**src/rtl/wam_pkg.sv**
```systemverilog
// rtl/wam_pkg.sv - shared encodings, level timing table and helpers for the whack-a-mole sequencer
`timescale 1ns/1ps
package wam_pkg;

  localparam int PH_W   = 28;
  localparam int GAME_W = 32;  // 60 s at 50 MHz does not fit the 28-bit phase timer
  localparam int CNT_W  = 6;

  typedef logic [2:0] state_t;

  localparam state_t S_IDLE  = 3'd0;
  localparam state_t S_WAIT  = 3'd1;
  localparam state_t S_ON    = 3'd2;
  localparam state_t S_SCORE = 3'd3;
  localparam state_t S_DONE  = 3'd4;

  localparam logic [3:0] MODE_NORMAL = 4'b0001;
  localparam logic [3:0] MODE_TIMED  = 4'b0010;
  localparam logic [3:0] MODE_DEATH  = 4'b0100;
  localparam logic [3:0] MODE_CONT   = 4'b1000;

  localparam logic [3:0] DIFF_L1 = 4'b0001;
  localparam logic [3:0] DIFF_L2 = 4'b0010;
  localparam logic [3:0] DIFF_L3 = 4'b0100;
  localparam logic [3:0] DIFF_L4 = 4'b1000;

  function automatic logic [2:0] decode_level(input logic [3:0] d);
    case (d)
      DIFF_L1: return 3'd1;
      DIFF_L2: return 3'd2;
      DIFF_L3: return 3'd3;
      DIFF_L4: return 3'd4;
      default: return 3'd2;
    endcase
  endfunction

  function automatic logic [3:0] decode_mode(input logic [3:0] m);
    case (m)
      MODE_NORMAL, MODE_TIMED, MODE_DEATH, MODE_CONT: return m;
      default: return MODE_NORMAL;
    endcase
  endfunction

  function automatic int between_units(input logic [2:0] lv);
    case (lv)
      3'd1:    return 8;
      3'd2:    return 4;
      3'd3:    return 2;
      default: return 1;
    endcase
  endfunction

  function automatic int on_units(input logic [2:0] lv);
    case (lv)
      3'd1:    return 8;
      3'd2:    return 4;
      3'd3:    return 4;
      default: return 2;
    endcase
  endfunction

  function automatic logic [CNT_W-1:0] sat_inc(input logic [CNT_W-1:0] v);
    return (&v) ? v : v + 1'b1;
  endfunction

endpackage

```
**src/rtl/wam_game_sequencer_if.sv**
```systemverilog
// rtl/wam_game_sequencer_if.sv - keypad strobe in, light select out
`timescale 1ns/1ps
interface wam_game_sequencer_if;
  logic       key_valid;
  logic [3:0] key_code;
  logic       light_en;
  logic [3:0] light_idx;

  modport master (input key_valid, key_code, output light_en, light_idx);
  modport slave  (output key_valid, key_code, input light_en, light_idx);
endinterface

```
**src/rtl/wam_countdown.sv**
```systemverilog
// rtl/wam_countdown.sv - loadable down-counter that stops at zero and flags it
`timescale 1ns/1ps
module wam_countdown #(
  parameter int W = 28
) (
  input  logic         clk,
  input  logic         resetn,
  input  logic         load,
  input  logic         en,
  input  logic [W-1:0] load_val,
  output logic         zero
);

  logic [W-1:0] count;

  always_ff @(posedge clk or negedge resetn) begin
    if (!resetn) begin
      count <= '0;
    end else if (load) begin
      count <= load_val;
    end else if (en && count != '0) begin
      count <= count - 1'b1;
    end
  end

  assign zero = (count == '0);

endmodule

```
**src/rtl/wam_game_sequencer.sv**
```systemverilog
// rtl/wam_game_sequencer.sv - game controller: between-delay, light-on, hit check, scoring
`timescale 1ns/1ps
module wam_game_sequencer
  import wam_pkg::*;
#(
  parameter int T_UNIT      = 12_500_000,
  parameter int TIMED_UNITS = 240,
  parameter int LEVEL_STEP  = 5,
  parameter int NORMAL_PTS  = 25,
  parameter int EXT_PTS     = 50
) (
  input  logic                 CLOCK_50,
  input  logic                 resetn,
  input  logic                 start,
  input  logic [3:0]           difficulty,
  input  logic [3:0]           gamemode,
  input  logic                 ext_points,
  input  logic [15:0]          rand_num,
  wam_game_sequencer_if.master kp,
  output logic [5:0]           hit_count,
  output logic [5:0]           miss_count,
  output logic [5:0]           round_count,
  output logic [2:0]           level,
  output logic                 busy,
  output logic                 game_over,
  output logic                 win
);

  localparam logic [GAME_W-1:0] GAME_LOAD =
    GAME_W'(longint'(TIMED_UNITS) * longint'(T_UNIT) - 64'sd1);

  function automatic logic [PH_W-1:0] units_to_cycles(input int units);
    return PH_W'(units * T_UNIT - 1);
  endfunction

  state_t           state, state_n;
  logic [3:0]       mode;
  logic [CNT_W-1:0] target, hit_step;
  logic [CNT_W-1:0] hits_n, misses_n, rounds_n, step_n;
  logic [2:0]       level_n, start_level;
  logic             hit_flag, end_game, win_n;
  logic [3:0]       light_idx_r, rand_idx;
  logic             ph_load, ph_en, ph_zero, gm_load, gm_en, gm_zero, expire;
  logic [PH_W-1:0]  ph_val;
  logic             unused_rand;

  assign unused_rand = ^rand_num[15:4];
  assign rand_idx    = (rand_num[3:0] < 4'd9) ? rand_num[3:0] : rand_num[3:0] - 4'd9;
  assign start_level = (decode_mode(gamemode) == MODE_CONT) ? 3'd1 : decode_level(difficulty);

  assign busy          = (state == S_WAIT) || (state == S_ON) || (state == S_SCORE);
  assign game_over     = (state == S_DONE);
  assign kp.light_en   = (state == S_ON);
  assign kp.light_idx  = light_idx_r;
  assign ph_en         = (state == S_WAIT) || (state == S_ON);
  assign gm_en         = busy && (mode == MODE_TIMED);
  assign expire        = gm_en && gm_zero;

  wam_countdown #(.W(PH_W)) u_phase (
    .clk      (CLOCK_50),
    .resetn   (resetn),
    .load     (ph_load),
    .en       (ph_en),
    .load_val (ph_val),
    .zero     (ph_zero)
  );

  wam_countdown #(.W(GAME_W)) u_game (
    .clk      (CLOCK_50),
    .resetn   (resetn),
    .load     (gm_load),
    .en       (gm_en),
    .load_val (GAME_LOAD),
    .zero     (gm_zero)
  );

  // Score and end-of-game evaluation use the post-increment values of this round.
  always_comb begin
    hits_n   = hit_flag ? sat_inc(hit_count) : hit_count;
    misses_n = hit_flag ? miss_count : sat_inc(miss_count);
    rounds_n = sat_inc(round_count);
    level_n  = level;
    step_n   = hit_step;
    if (mode == MODE_CONT && hit_flag) begin
      if (hit_step == CNT_W'(LEVEL_STEP - 1)) begin
        step_n = '0;
        if (level != 3'd4) level_n = level + 3'd1;
      end else begin
        step_n = hit_step + 1'b1;
      end
    end
    end_game = 1'b0;
    win_n    = 1'b0;
    case (mode)
      MODE_DEATH: begin
        end_game = !hit_flag || (rounds_n == target);
        win_n    = hit_flag;
      end
      MODE_TIMED: end_game = 1'b0;
      default: begin
        end_game = (rounds_n == target);
        win_n    = (hits_n >= misses_n);
      end
    endcase
  end

  always_comb begin
    state_n = state;
    ph_load = 1'b0;
    ph_val  = '0;
    gm_load = 1'b0;
    case (state)
      S_IDLE, S_DONE: if (start) begin
        state_n = S_WAIT;
        ph_load = 1'b1;
        ph_val  = units_to_cycles(between_units(start_level));
        gm_load = 1'b1;
      end
      S_WAIT: if (ph_zero) begin
        state_n = S_ON;
        ph_load = 1'b1;
        ph_val  = units_to_cycles(on_units(level));
      end
      S_ON: if (kp.key_valid || ph_zero) state_n = S_SCORE;
      S_SCORE: begin
        if (end_game) begin
          state_n = S_DONE;
        end else begin
          state_n = S_WAIT;
          ph_load = 1'b1;
          ph_val  = units_to_cycles(between_units(level_n));
        end
      end
      default: state_n = S_IDLE;
    endcase
    // Timed-game expiry abandons whatever round is in flight.
    if (expire) begin
      state_n = S_DONE;
      ph_load = 1'b0;
    end
  end

  always_ff @(posedge CLOCK_50 or negedge resetn) begin
    if (!resetn) begin
      state       <= S_IDLE;
      mode        <= MODE_NORMAL;
      target      <= '0;
      level       <= 3'd1;
      hit_step    <= '0;
      hit_count   <= '0;
      miss_count  <= '0;
      round_count <= '0;
      hit_flag    <= 1'b0;
      light_idx_r <= '0;
      win         <= 1'b0;
    end else begin
      state <= state_n;
      if (expire) begin
        win <= (hit_count >= CNT_W'(NORMAL_PTS));
      end else begin
        case (state)
          S_IDLE, S_DONE: if (start) begin
            mode        <= decode_mode(gamemode);
            target      <= ext_points ? CNT_W'(EXT_PTS) : CNT_W'(NORMAL_PTS);
            level       <= start_level;
            hit_step    <= '0;
            hit_count   <= '0;
            miss_count  <= '0;
            round_count <= '0;
            win         <= 1'b0;
          end
          S_WAIT: if (ph_zero) light_idx_r <= rand_idx;
          S_ON: begin
            if (kp.key_valid)  hit_flag <= (kp.key_code == light_idx_r);
            else if (ph_zero)  hit_flag <= 1'b0;
          end
          S_SCORE: begin
            hit_count   <= hits_n;
            miss_count  <= misses_n;
            round_count <= rounds_n;
            level       <= level_n;
            hit_step    <= step_n;
            if (end_game) win <= win_n;
          end
          default: ;
        endcase
      end
    end
  end

endmodule

```
**src/flat_wrapper.sv**
```systemverilog
// flat-port wrapper written by rule: the top's interface ports become plain ports
module wam_game_sequencer_flat import wam_pkg::*;
#(
  parameter int T_UNIT      = 12_500_000,
  parameter int TIMED_UNITS = 240,
  parameter int LEVEL_STEP  = 5,
  parameter int NORMAL_PTS  = 25,
  parameter int EXT_PTS     = 50
)
  (CLOCK_50, resetn, start, difficulty, gamemode, ext_points, rand_num, hit_count, miss_count, round_count, level, busy, game_over, win, kp_key_valid, kp_key_code, kp_light_en, kp_light_idx);
  wam_game_sequencer_if kp_i ();
  input  logic CLOCK_50;
  input  logic resetn;
  input  logic start;
  input  logic [3:0] difficulty;
  input  logic [3:0] gamemode;
  input  logic ext_points;
  input  logic [15:0] rand_num;
  output logic [5:0] hit_count;
  output logic [5:0] miss_count;
  output logic [5:0] round_count;
  output logic [2:0] level;
  output logic busy;
  output logic game_over;
  output logic win;
  input wire logic [$bits(kp_i.key_valid)-1:0] kp_key_valid;
  input wire logic [$bits(kp_i.key_code)-1:0] kp_key_code;
  output wire logic [$bits(kp_i.light_en)-1:0] kp_light_en;
  output wire logic [$bits(kp_i.light_idx)-1:0] kp_light_idx;
  assign kp_i.key_valid = kp_key_valid;
  assign kp_i.key_code = kp_key_code;
  assign kp_light_en = kp_i.light_en;
  assign kp_light_idx = kp_i.light_idx;
  wam_game_sequencer #(.T_UNIT(T_UNIT), .TIMED_UNITS(TIMED_UNITS), .LEVEL_STEP(LEVEL_STEP), .NORMAL_PTS(NORMAL_PTS), .EXT_PTS(EXT_PTS)) u_core (.CLOCK_50(CLOCK_50), .resetn(resetn), .start(start), .difficulty(difficulty), .gamemode(gamemode), .ext_points(ext_points), .rand_num(rand_num), .kp(kp_i), .hit_count(hit_count), .miss_count(miss_count), .round_count(round_count), .level(level), .busy(busy), .game_over(game_over), .win(win));
endmodule
```
**config.mk**
```make
export PLATFORM = asap7
export DESIGN_NAME = wam_game_sequencer_flat
export DESIGN_NICKNAME = d
export VERILOG_FILES = /design/src/rtl/wam_pkg.sv /design/src/rtl/wam_game_sequencer_if.sv /design/src/rtl/wam_countdown.sv /design/src/rtl/wam_game_sequencer.sv /design/src/flat_wrapper.sv
export SDC_FILE = /design/constraint.sdc
export NUM_CORES = 1
export LEC_CHECK = 0
export ABC_CLOCK_PERIOD_IN_PS = 395
export BUFFER_PORTS_ARGS = -buffer_cell BUFx2_ASAP7_75t_R
export CAP_MARGIN = 40
export CORE_MARGIN = 1
export CORE_UTILIZATION = 50
export CORNER = TC
export DETAILED_ROUTE_END_ITERATION = 12
export GPL_ROUTABILITY_DRIVEN = 0
export PLACE_DENSITY = 0.77
export SLEW_MARGIN = 20
export SYNTH_ARGS = -nofsm -noshare
export SYNTH_HDL_FRONTEND = slang
export SYNTH_SLANG_ARGS = --single-unit
export TNS_END_PERCENT = 20
```
**constraint.sdc**
```tcl
# times in ps, capacitances in fF
create_clock -name CLOCK_50 -period 395 [get_ports CLOCK_50]
set_input_delay 19.75 -clock CLOCK_50 [delete_from_list [all_inputs] [get_ports CLOCK_50]]
set_output_delay 19.75 -clock CLOCK_50 [all_outputs]
set_load 2 [all_outputs]
```
==> impl_summary.txt, run 1 <==
----------------------------------------------------
[Run status]
  Run status ... complete, but fails checks
  Violations in the final reports ... negative setup slack

[Setup path]
  Destination of the worst register-to-register timing path ... u_core.u_phase.count[6]$_DFFE_PN0P_
  Reg2reg start ... u_core.round_count[1]$_DFFE_PN0P_
  R2R Setup Slk ... -11 ps
  Worst Reg-to-Reg Cells ... 11
  CP Data Required Time ... about 440 ps
  Category of the most critical setup path ... flip-flop to flip-flop
  Data arrival time of the critical path ... 455 ps
  Worst Setup Start Kind ... flip-flop
  Worst-path fanout max ... 5
  Critical path endpoint category ... flip-flop

[STA]
  Final hold viol count ... 0
  Post-Route Skew ... between 5 and 6 ps
  Post-layout worst setup margin ... -10.5 ps
  Setup repair after global routing missed its margin ... true
  Min Clock Period, post-route ... between 400 and 500 ps
  Final cycle utilization of the critical path ... 103%
  Final setup violation count ... 7
  Setup Total Neg Slack ... -28.3 ps
  Slew at the pin closest to its max-slew limit ... approximately 210 ps
  Slew Viols, Final ... 0
  Achievable Freq ... between 2 and 2.5 GHz
  Worst hold margin ... 3.13 ps
  Normalized max-slew margin ... between 30% and 40%

[Power]
  Fraction of power consumed by combinational cells ... around a quarter
  Pwr/cell area ... roughly 5600 nW/um^2
  Net Sw Power ... between 0.2 and 0.25 mW
  Sequential cell fraction of total power ... roughly 47%
  Total internal power ... about 0.44 mW
  Share of total power consumed by net switching ... 33.1%
  Power consumption ... between 0.6 and 0.7 mW
  Peak supply drop ... around 0.0028 V
  Clock Power Share ... between 20% and 30%
  Cell leakage power ... slightly above 100 nW

[Placed design]
  Number of buffers inserted by port buffering ... 49
  Detailed Place HPWL ... roughly 1500 um
  Total cell area at the placement stage ... about 110 sq um
  DP Cell Count ... just under 1000
  Setup WS pre-CTS ... -9.71 ps

[Clock network]
  CTS tree ... done
  Bufs on Longest Clock Path ... 2
  Maximum level of the CTS H-tree ... 3
  Insertion delay to the later sink of the worst-skew pair ... 69 ps
  Clock tree root buffer cell ... BUFx4_ASAP7_75t_R
  Clock tree sinks ... a little over 100
  Register clock-pin slew on the reported worst setup and hold paths ... ~30 ps
  Number of buffers created by CTS ... 9

[Floorplanning]
  Core Region ... about 190 sq um
  Die Footprint ... 257 sq um
  Die width ... between 15 and 20 um
  I/O pin count ... 62
  Number of standard-cell rows in the floorplan ... roughly 50
  Vertical die dimension ... about 16 um
  Starting density of the core ... between 50 and 60%

[GRT]
  Pin count of the biggest net entering global routing ... 46
  Total track usage ... 9.36%
  GR Overflow Total ... 0
  Wire length of the first global-routing pass ... ~3200 um
  Via count of the first global-routing pass ... 6780

[Logic synthesis]
  Most common cell in the synthesized netlist ... DFFASRHQNx1_ASAP7_75t_R
  Top cells by area, synth ... DFFASRHQNx1_ASAP7_75t_R 40%, AO21x1_ASAP7_75t_R 5.7%, AND3x1_ASAP7_75t_R 4.8%
  Count of state elements after synthesis ... 103
  Leading area contributor after synthesis ... DFFASRHQNx1_ASAP7_75t_R
  Syn avg cell area ... ~0.14 sq um
  Top cells by count, synth ... 103 x DFFASRHQNx1_ASAP7_75t_R, 64 x AO21x1_ASAP7_75t_R, 64 x INVx1_ASAP7_75t_R
  Post-synthesis async set-or-reset flop share ... between 90% and 100%
  Synthesized netlist cell count ... slightly above 700
  Number of warning messages in the yosys log ... 1
  Seq/Total Area, Yosys ... between 30% and 40%
  Main flop type after synthesis ... DFFASRHQNx1_ASAP7_75t_R
  Share of the synthesized area in the top cell type ... between 30 and 40%
  Synthesized cell area ... between 90 and 100 sq um
  Library cells used by synthesis ... 38

[Drt]
  Via count ... between 7000 and 8000
  Vias per cell ... approximately 7.2
  Routed length on M3 ... approximately 980 um
  Overall routed net length ... ~2000 um
  Post-DRT Antenna Nets ... 0
  Starting DRC count in detailed routing ... roughly 190
  M4 wire len ... around 190 um
  Pre-Repair DR Iteration Count ... 4
  Remaining routing DRC violations ... 0
  M2 wire length ... 777 um
  Average wire per standard cell ... between 1.5 and 2 um

[Finish]
  Final design utilization ... 60.6%
  Count of inserted antenna diode cells ... 0
  Number of nets at the end of the flow ... 959
  Share of post-route cells with drive strength above 1 ... roughly 34%
  Total non-filler cell area in the finished layout ... between 100 and 150 sq um
  Final std cells w/o fill ... slightly above 1000
  Area growth, synth to finish ... 18.7%

[Worst hold path]
  Type of the tightest min-delay check ... primary input to flip-flop
  Endpoint of the worst hold path ... u_core.mode[1]$_DFFE_PN0P_
  Hold wc startpoint ... gamemode[2]
  Instance count along the most critical hold path ... 4

[Job]
  Maximum Capacitance Violations ... 0

----------------------------------------------------
[power groups by stage]
stage | Combinational (mW) | Clock, mW | Sequential [mW]
final | 0.164 | 0.187 | 0.306
after global routing | 0.172 | 0.196 | 0.308
after CTS | 0.164 | 0.189 | 0.306
after detailed placement | 0.160 | 0 | 0.313
after global placement | 0.158 | 0 | 0.313
after floorplan | 0.119 | 0 | 0.313
[registers in the layout (all words and copies together) (netlist names)]
signal,flops
u_core.miss_count,6
u_core.u_phase.count,28
u_core.mode,4
u_core.level,3
u_core.hit_count,6
u_core.state,3
u_core.hit_flag,1
u_core.hit_step,6
u_core.round_count,6
u_core.kp.light_idx,4
u_core.u_game.count,32
u_core.target,3
u_core.win,1
[logic make-up after synthesis]
kind of cell	Yosys count	synth area share, %
AOI/OAI and AO/OA	182	19.9
xor gates and xnor gates	46	7.50
adders and majority gates	1	0.133
buffers and inverters	100	5.61
DFF	103	39.7
other	1	0.0445
and+or+nand+nor	280	27.1
[repair_timing]
item / in CTS / in global routing
pin swaps: 6 / 1
hold endpoints to repair: 55 / 0
endpoints found under the setup margin: 13 / 19
gates resized for setup: 0 / 1
setup buffers: 7 / 0
hold buffers: 18 / 0
[final cells by class]
class                      instances  area, sq um
fill                            1045         75.9
multi-input combinational        509         53.8
sequential                       103         39.0
timing repair buffer             135         11.4
tie                              103         4.51
tap                              102         2.97
inverter                          65         2.86
clock buffer                      12         1.50
clock inverter                     4        0.612
[critical path: stages, from the launching register on]
cell and delay (ps):
DFFASRHQNx1_ASAP7_75t_R 81, BUFx3_ASAP7_75t_R 30, OR3x1_ASAP7_75t_R 32, AO21x1_ASAP7_75t_R 22, OA21x2_ASAP7_75t_R 25, OR5x1_ASAP7_75t_R 51
AND2x4_ASAP7_75t_R 25, OAI21x1_ASAP7_75t_R 32, BUFx3_ASAP7_75t_R 32, OAI21x1_ASAP7_75t_R 11, OA211x2_ASAP7_75t_R 33, AOI21x1_ASAP7_75t_R 13
[routing by layer]
layer / vias to the layer above / track usage, % / share of wire [%]
M5: 0 / 1.71 / 1.6
M2: 4161 / 23.0 / 39
M3: 421 / 18.9 / 50
M7: - / 0 / 0
M6: 0 / 0 / 0
M4: 40 / 1.92 / 9.4
M1: 2845 / - / -
[layout by cell type, fill, tap and decap left out, types with 24 or more instances in the layout]
cell type,count
AND2x2_ASAP7_75t_R,37
AND3x1_ASAP7_75t_R,54
AND4x1_ASAP7_75t_R,33
AO21x1_ASAP7_75t_R,64
AOI21x1_ASAP7_75t_R,26
BUFx2_ASAP7_75t_R,66
BUFx3_ASAP7_75t_R,59
DFFASRHQNx1_ASAP7_75t_R,103
INVx1_ASAP7_75t_R,64
NAND2x1_ASAP7_75t_R,46
NOR2x1_ASAP7_75t_R,24
OA21x2_ASAP7_75t_R,38
TIEHIx1_ASAP7_75t_R,103
[worst max path at each step]
stage | startpoint | to | slack [ps] | cells after the start
6_report | u_core.round_count[1]$_DFFE_PN0P_ | u_core.u_phase.count[6]$_DFFE_PN0P_ | -11 | 11
5_1_grt | u_core.round_count[1]$_DFFE_PN0P_ | u_core.u_phase.count[6]$_DFFE_PN0P_ | -19 | 11
4_1_cts | u_core.round_count[1]$_DFFE_PN0P_ | u_core.u_phase.count[6]$_DFFE_PN0P_ | -7 | 11
3_5_place_dp | u_core.round_count[1]$_DFFE_PN0P_ | u_core.u_phase.count[6]$_DFFE_PN0P_ | -10 | 11
3_3_place_gp | u_core.round_count[1]$_DFFE_PN0P_ | u_core.u_phase.count[6]$_DFFE_PN0P_ | -5 | 11
2_1_floorplan | u_core.u_phase.count[3]$_DFFE_PN0P_ | u_core.u_phase.count[16]$_DFFE_PN0P_ | -24 | 11
No activity file was read; power rests on OpenSTA's default activity.
==> inputs of run 2 (changes only) <==
--- a/config.mk
+++ b/config.mk
@@ -14,6 +14,7 @@
 export DETAILED_ROUTE_END_ITERATION = 12
 export GPL_ROUTABILITY_DRIVEN = 0
 export PLACE_DENSITY = 0.77
+export SETUP_SLACK_MARGIN = 2.0
 export SLEW_MARGIN = 20
 export SYNTH_ARGS = -nofsm -noshare
 export SYNTH_HDL_FRONTEND = slang
==> run 2 against run 1 <==
Compared with the run above: the run still ends with negative setup slack unresolved; sequential cell count stayed put; design area hardly changed; sequential share of layout area hardly changed; non-clock buffer count stayed put; sequential power hardly changed; routed wire length hardly changed; combinational power hardly changed; global-route usage stayed put; setup slack better by 0.80 ps; power hardly changed; register-to-register slack hardly changed; critical path depth stayed put; largest cell class unchanged.
==> impl_summary.txt, run 2 (synthesis results as in run 1) <==
----------------------------------------------------
[Floorplanning]
  Die width ... 16.0 um (unchanged)
  I/O pin count ... 62 (unchanged)
  Die Footprint ... 257 sq um (unchanged)
  Number of standard-cell rows in the floorplan ... 51 (unchanged)
  Core Region ... 193 sq um (unchanged)
  Vertical die dimension ... 16.0 um (unchanged)
  Starting density of the core ... 51.0% (unchanged)

[Power]
  Share of total power consumed by net switching ... 33.1% (about the same)
  Peak supply drop ... 0.00275 V (-0.22%)
  Fraction of power consumed by combinational cells ... 25.1% (about the same)
  Sequential cell fraction of total power ... 46.5% (about the same)
  Pwr/cell area ... 5620 nW/um^2 (about the same)
  Total internal power ... 0.439 mW (about the same)
  Clock Power Share ... 28.4% (about the same)
  Net Sw Power ... 0.217 mW (-0.13%)
  Power consumption ... 0.656 mW (about the same)
  Cell leakage power ... 102 nW (about the same)

[GRT]
  GR Overflow Total ... 0 (unchanged)
  Total track usage ... 9.36% (unchanged)
  Wire length of the first global-routing pass ... 3230 um (about the same)
  Via count of the first global-routing pass ... 6777 (-0.044%)
  Pin count of the biggest net entering global routing ... 46 (unchanged)

[Finish]
  Number of fill cells in the layout ... 1046 (+0.096%)
  Count of inserted antenna diode cells ... 0 (unchanged)
  Number of nets at the end of the flow ... 959 (unchanged)
  Top reg by flops ... u_core.u_game.count
  Leading cell types in the layout, fill and taps excluded ... 103 x DFFASRHQNx1_ASAP7_75t_R, 103 x TIEHIx1_ASAP7_75t_R, 66 x BUFx2_ASAP7_75t_R
  Max reg flops ... 32 (unchanged)
  Final std cells w/o fill ... 1033 (unchanged)
  Multi-input combinational cell area ... 53.8 sq um (about the same)
  Sequential standard cell area ... 39.0 sq um (unchanged)
  Area growth, synth to finish ... 18.7% (about the same)
  Total non-filler cell area in the finished layout ... 117 sq um (about the same)
  Share of post-route cells with drive strength above 1 ... 33.6% (+0.11 points)
  Top flop regs ... u_core.u_game.count: 32 flops, u_core.u_phase.count: 28 flops

[STA]
  Achievable Freq ... 2.47 GHz (+0.20%)
  Slew Viols, Final ... 0 (unchanged)
  Slew at the pin closest to its max-slew limit ... 216 ps (+1.01 ps)
  Final cycle utilization of the critical path ... 102% (-0.20 points)
  Post-layout worst setup margin ... -9.73 ps (+0.800 ps)
  Post-Route Skew ... 5.96 ps (+0.192 ps)
  Setup repair after global routing missed its margin ... true
  Normalized max-slew margin ... 32.6% (-0.31 points)
  Min Clock Period, post-route ... 405 ps (-0.800 ps)
  Final hold viol count ... 0 (unchanged)
  Final setup violation count ... 7 (unchanged)

[Placed design]
  Number of buffers inserted by port buffering ... 49 (unchanged)
  Detailed Place HPWL ... 1480 um (unchanged)
  Total cell area at the placement stage ... 113 sq um (unchanged)
  Setup WS pre-CTS ... -9.71 ps (unchanged)
  DP Cell Count ... 992 (unchanged)

[Drt]
  Starting DRC count in detailed routing ... 216 (+15%)
  Post-DRT Antenna Nets ... 0 (unchanged)
  Remaining routing DRC violations ... 0 (unchanged)
  Average wire per standard cell ... 1.91 um (about the same)
  Vias per cell ... 7.19 (-0.55%)
  Via count ... 7426 (-0.55%)
  Pre-Repair DR Iteration Count ... 4 (unchanged)
  Overall routed net length ... 1980 um (about the same)

[Clock network]
  Register clock-pin slew on the reported worst setup and hold paths ... 30 ps (about the same)
  CTS tree ... done
  Insertion delay to the later sink of the worst-skew pair ... 69 ps (about the same)
  Clock tree root buffer cell ... BUFx4_ASAP7_75t_R
  Number of buffers created by CTS ... 9 (unchanged)
  Maximum level of the CTS H-tree ... 3 (unchanged)
  Bufs on Longest Clock Path ... 2 (unchanged)
  Clock tree sinks ... 103 (unchanged)

[Worst hold path]
  Type of the tightest min-delay check ... primary input to flip-flop
  Instance count along the most critical hold path ... 4 (unchanged)

[Job]
  Maximum Capacitance Violations ... 0 (unchanged)

[Run status]
  Violations in the final reports ... negative setup slack
  Run status ... complete, but fails checks

[Setup path]
  CP Data Required Time ... 445 ps (about the same)
  R2R Setup Slk ... -10 ps (about the same)
  Worst-path fanout max ... 5 (unchanged)
  Category of the most critical setup path ... flip-flop to flip-flop
  Data arrival time of the critical path ... 455 ps (about the same)
  Worst Reg-to-Reg Cells ... 11 (unchanged)
  Critical path endpoint category ... flip-flop
  Worst Setup Start Kind ... flip-flop

----------------------------------------------------
==> run 2: through the flow <==
stage | TNS, ps | hold WS (ps) | utilization (%)
floorplan | -297 | -6.92 | -
global placement | -8.34 | 47.2 | 58.4
detailed placement | -14.6 | 46.6 | 58.4
CTS | -10.9 | 0.770 | 60.6
global route | -155 | 0.306 | 60.6
finish | -25.3 | 2.95 | 60.6
==> run 2: what timing repair did <==
action	4_1_cts	5_1_grt
endpoints found under the setup margin	17	22
gates resized for setup	0	2
pin swaps	8	2
setup buffers	7	0
hold buffers	18	0
endpoints found under the hold margin	55	0
==> run 2: final timing paths <==
kind                                                       from                              endpoint
setup / recovery              u_core.round_count[1]$_DFFE_PN0P_   u_core.u_phase.count[6]$_DFFE_PN0P_
hold / removal                                      gamemode[2]            u_core.mode[1]$_DFFE_PN0P_
setup reg to reg              u_core.round_count[1]$_DFFE_PN0P_   u_core.u_phase.count[6]$_DFFE_PN0P_
hold reg to reg            u_core.u_phase.count[18]$_DFFE_PN0P_  u_core.u_phase.count[18]$_DFFE_PN0P_
max in group asynchronous                                resetn        u_core.hit_step[5]$_DFFE_PN0P_
min in group asynchronous                                resetn    u_core.kp.light_idx[0]$_DFFE_PN0P_
==> run 2: layout make-up <==
type	instances	area share [%]
well taps	102	2.55
inverters	65	2.45
clock inverters	4	0.525
flip-flops and latches	103	33.5
repair buffers	135	9.79
clock buffers	12	1.29
multi-input cells	509	46.1
tie cells	103	3.86
==> run 2: metal layers <==
metal / global-route usage [%] / up-vias / wire length [um]
M7: 0 / - / 0
M6: 0 / 0 / 0
M5: 1.71 / 0 / 33
M4: 1.92 / 42 / 198
M3: 18.9 / 436 / 982
M2: 23.0 / 4103 / 763
M1: - / 2845 / -
==> run 2: power groups by stage <==
stage	registers (mW)	clock network, mW	logic, mW
4_1_cts	0.306	0.189	0.164
6_report	0.306	0.186	0.164
5_1_grt	0.308	0.196	0.172
3_5_place_dp	0.313	0	0.160
3_3_place_gp	0.313	0	0.158
2_1_floorplan	0.313	0	0.119
==> run 2: worst max-delay path: stages (launching register included) <==
cell                     delay [ps]
DFFASRHQNx1_ASAP7_75t_R          81
BUFx3_ASAP7_75t_R                30
OR3x1_ASAP7_75t_R                32
AO21x1_ASAP7_75t_R               22
OA21x2_ASAP7_75t_R               25
OR5x1_ASAP7_75t_R                51
AND2x4_ASAP7_75t_R               25
OAI21x1_ASAP7_75t_R              33
BUFx3_ASAP7_75t_R                32
OAI21x1_ASAP7_75t_R              10
OA211x2_ASAP7_75t_R              33
AOI21x1_ASAP7_75t_R              13
==> inputs of run 3 (changes only) <==
--- a/config.mk
+++ b/config.mk
@@ -6,7 +6,7 @@
 export NUM_CORES = 1
 export LEC_CHECK = 0
 export ABC_CLOCK_PERIOD_IN_PS = 395
-export BUFFER_PORTS_ARGS = -buffer_cell BUFx2_ASAP7_75t_R
+export BUFFER_PORTS_ARGS = -buffer_cell BUFx4_ASAP7_75t_R
 export CAP_MARGIN = 40
 export CORE_MARGIN = 1
 export CORE_UTILIZATION = 50
==> run 3 against run 2 <==
Compared with the run above: the flow still finishes with violations (negative setup slack); first-iteration DRC count rose by 5.1%; maximum frequency is essentially flat; routed wire length decreased by 0.40%; design area is 2.0% higher; sequential power about the same; non-clock buffer count is 9 higher; setup slack improved by 0.29 ps; clock skew shrank 0.59 ps; critical path depth unchanged; via count up 1.6%; utilization grew 1.2 points; highest routed layer unchanged.
==> impl_summary.txt, run 3 (synthesis results as in run 1) <==
----------------------------------------------------
[Finish]
  Area growth, synth to finish ... 21.1%
  Number of nets at the end of the flow ... 968 (+0.94%)
  Share of post-route cells with drive strength above 1 ... 34.4% (+0.78 points)
  Final design utilization ... 61.8% (+1.2 points)
  Count of inserted antenna diode cells ... 0 (unchanged)
  Sequential standard cell area ... 39.0 sq um (unchanged)
  Multi-input combinational cell area ... 53.9 sq um (+0.22%)
  Total non-filler cell area in the finished layout ... 119 sq um (+2.0%)
  Leading cell types in the layout, fill and taps excluded ... 103 x DFFASRHQNx1_ASAP7_75t_R, 103 x TIEHIx1_ASAP7_75t_R, 69 x BUFx3_ASAP7_75t_R
  Top reg by flops ... u_core.u_game.count
  Top flop regs ... u_core.u_game.count: 32 flops, u_core.u_phase.count: 28 flops
  Max reg flops ... 32 (unchanged)
  Number of fill cells in the layout ... 1005 (-3.9%)

[Run status]
  Violations in the final reports ... negative setup slack
  Run status ... complete, but fails checks

[GRT]
  Wire length of the first global-routing pass ... 3180 um (-1.5%)
  Via count of the first global-routing pass ... 6601 (-2.6%)
  Total track usage ... 9.28% (-0.082 points)
  GR Overflow Total ... 0 (unchanged)
  Pin count of the biggest net entering global routing ... 37 (-20%)

[Setup path]
  Worst Reg-to-Reg Cells ... 11 (unchanged)
  CP Data Required Time ... 444 ps (about the same)
  Critical path endpoint category ... flip-flop
  Category of the most critical setup path ... flip-flop to flip-flop
  R2R Setup Slk ... -9 ps (about the same)
  Destination of the worst register-to-register timing path ... u_core.u_phase.count[6]$_DFFE_PN0P_
  Worst Setup Start Kind ... flip-flop
  Reg2reg start ... u_core.round_count[0]$_DFFE_PN0P_
  Worst-path fanout max ... 5 (unchanged)
  Data arrival time of the critical path ... 453 ps (about the same)

[Clock network]
  Clock tree root buffer cell ... BUFx4_ASAP7_75t_R
  Maximum level of the CTS H-tree ... 3 (unchanged)
  CTS tree ... done
  Clock tree sinks ... 103 (unchanged)
  Register clock-pin slew on the reported worst setup and hold paths ... 29 ps (about the same)
  Number of buffers created by CTS ... 9 (unchanged)
  Bufs on Longest Clock Path ... 2 (unchanged)
  Insertion delay to the later sink of the worst-skew pair ... 67 ps (about the same)

[Placed design]
  Total cell area at the placement stage ... 114 sq um (+1.5%)
  Setup WS pre-CTS ... -22.0 ps (-12.3 ps)
  Detailed Place HPWL ... 1450 um (-2.3%)
  Number of buffers inserted by port buffering ... 49 (unchanged)

[STA]
  Post-Route Skew ... 5.37 ps (-0.595 ps)
  Final hold viol count ... 0 (unchanged)
  Post-layout worst setup margin ... -9.44 ps (+0.293 ps)
  Normalized max-slew margin ... 44.4% (+12 points)
  Achievable Freq ... 2.47 GHz (about the same)
  Final cycle utilization of the critical path ... 102% (about the same)
  Setup repair after global routing missed its margin ... true
  Slew at the pin closest to its max-slew limit ... 178 ps (-38.0 ps)
  Min Clock Period, post-route ... 404 ps (-0.293 ps)
  Slew Viols, Final ... 0 (unchanged)
  Final setup violation count ... 5 (-2)

[Drt]
  Post-DRT Antenna Nets ... 0 (unchanged)
  M2 wire length ... 747 um (-2.1%)
  Overall routed net length ... 1970 um (-0.40%)
  Via count ... 7544 (+1.6%)
  Starting DRC count in detailed routing ... 227 (+5.1%)
  Routed length on M3 ... 971 um (-1.1%)
  Average wire per standard cell ... 1.89 um (-1.2%)
  Remaining routing DRC violations ... 0 (unchanged)
  M4 wire len ... 215 um (+8.6%)
  Pre-Repair DR Iteration Count ... 4 (unchanged)
  Vias per cell ... 7.25 (+0.81%)

[Worst hold path]
  Hold wc startpoint ... rand_num[0]
  Type of the tightest min-delay check ... primary input to flip-flop
  Instance count along the most critical hold path ... 4 (unchanged)
  Endpoint of the worst hold path ... u_core.kp.light_idx[3]$_DFFE_PN0P_

[Job]
  Maximum Capacitance Violations ... 0 (unchanged)

[Floorplanning]
  Die Footprint ... 257 sq um (unchanged)
  Vertical die dimension ... 16.0 um (unchanged)
  I/O pin count ... 62 (unchanged)
  Number of standard-cell rows in the floorplan ... 51 (unchanged)
  Starting density of the core ... 51.0% (unchanged)
  Core Region ... 193 sq um (unchanged)
  Die width ... 16.0 um (unchanged)

[Power]
  Power consumption ... 0.666 mW (+1.4%)
  Pwr/cell area ... 5590 nW/um^2 (-0.59%)
  Peak supply drop ... 0.00311 V (+13%)
  Cell leakage power ... 108 nW (+6.1%)

----------------------------------------------------
==> run 3: how the worst max path moves through the flow <==
stage	start	endpoint	slack, ps	cells after the start
final	u_core.round_count[0]$_DFFE_PN0P_	u_core.u_phase.count[6]$_DFFE_PN0P_	-9	11
after global placement	u_core.round_count[0]$_DFFE_PN0P_	u_core.u_phase.count[6]$_DFFE_PN0P_	-16	11
after floorplan	u_core.u_phase.count[3]$_DFFE_PN0P_	u_core.u_phase.count[16]$_DFFE_PN0P_	-24	11
after CTS	u_core.round_count[1]$_DFFE_PN0P_	u_core.u_phase.count[6]$_DFFE_PN0P_	-7	12
after detailed placement	u_core.round_count[0]$_DFFE_PN0P_	u_core.u_phase.count[6]$_DFFE_PN0P_	-22	12
after global routing	u_core.round_count[3]$_DFFE_PN0P_	u_core.u_phase.count[6]$_DFFE_PN0P_	-20	11
==> run 3: power by group <==
group	total [mW]	switching, mW	internal [mW]
Combinational	0.176	0.0775	0.0982
Sequential	0.303	0.0311	0.272
Clock	0.187	0.0996	0.0872
==> run 3: worst max-delay path, cell delays in order (launching register included) <==
cell	delay, ps
DFFASRHQNx1_ASAP7_75t_R	79
BUFx6f_ASAP7_75t_R	29
XNOR2x2_ASAP7_75t_R	29
AND4x1_ASAP7_75t_R	34
OAI21x1_ASAP7_75t_R	12
OR5x1_ASAP7_75t_R	55
AND2x4_ASAP7_75t_R	25
OAI21x1_ASAP7_75t_R	28
BUFx3_ASAP7_75t_R	27
AOI21x1_ASAP7_75t_R	10
OA211x2_ASAP7_75t_R	45
AOI21x1_ASAP7_75t_R	13
==> run 3: per-stage QoR <==
stage          hold WS, ps  setup TNS [ps]  cells
6_report              2.32           -15.5   1041
5_1_grt             -0.293            -132   1041
4_1_cts              0.295           -7.40   1036
3_5_place_dp          44.1           -84.9    997
3_3_place_gp          43.8           -46.3    997
2_1_floorplan        -6.92            -297    815
==> run 3: per-layer routing <==
layer	global-route usage [%]	part of all wire (%)	vias up
M1	-	-	2861
M3	18.5	49	473
M4	1.63	11	47
M2	23.1	38	4163
M6	0	0	0
M7	0	0	-
M5	2.10	1.8	0
==> run 3: final cells by class <==
type	instances	share of cell area [%]
clock inverter	1	0.0857
inverter	65	2.41
tie	103	3.78
clock buffer	14	1.53
timing repair buffer	144	11.6
sequential	103	32.8
tap	102	2.50
multi-input combinational	509	45.3
==> run 3: timing repair <==
item / CTS / global route
endpoints found under the hold margin: 44 / 3
gates resized for setup: 8 / 2
hold buffers: 12 / 3
setup buffers: 12 / 2
pin swaps: 13 / 14
endpoints found under the setup margin: 15 / 22
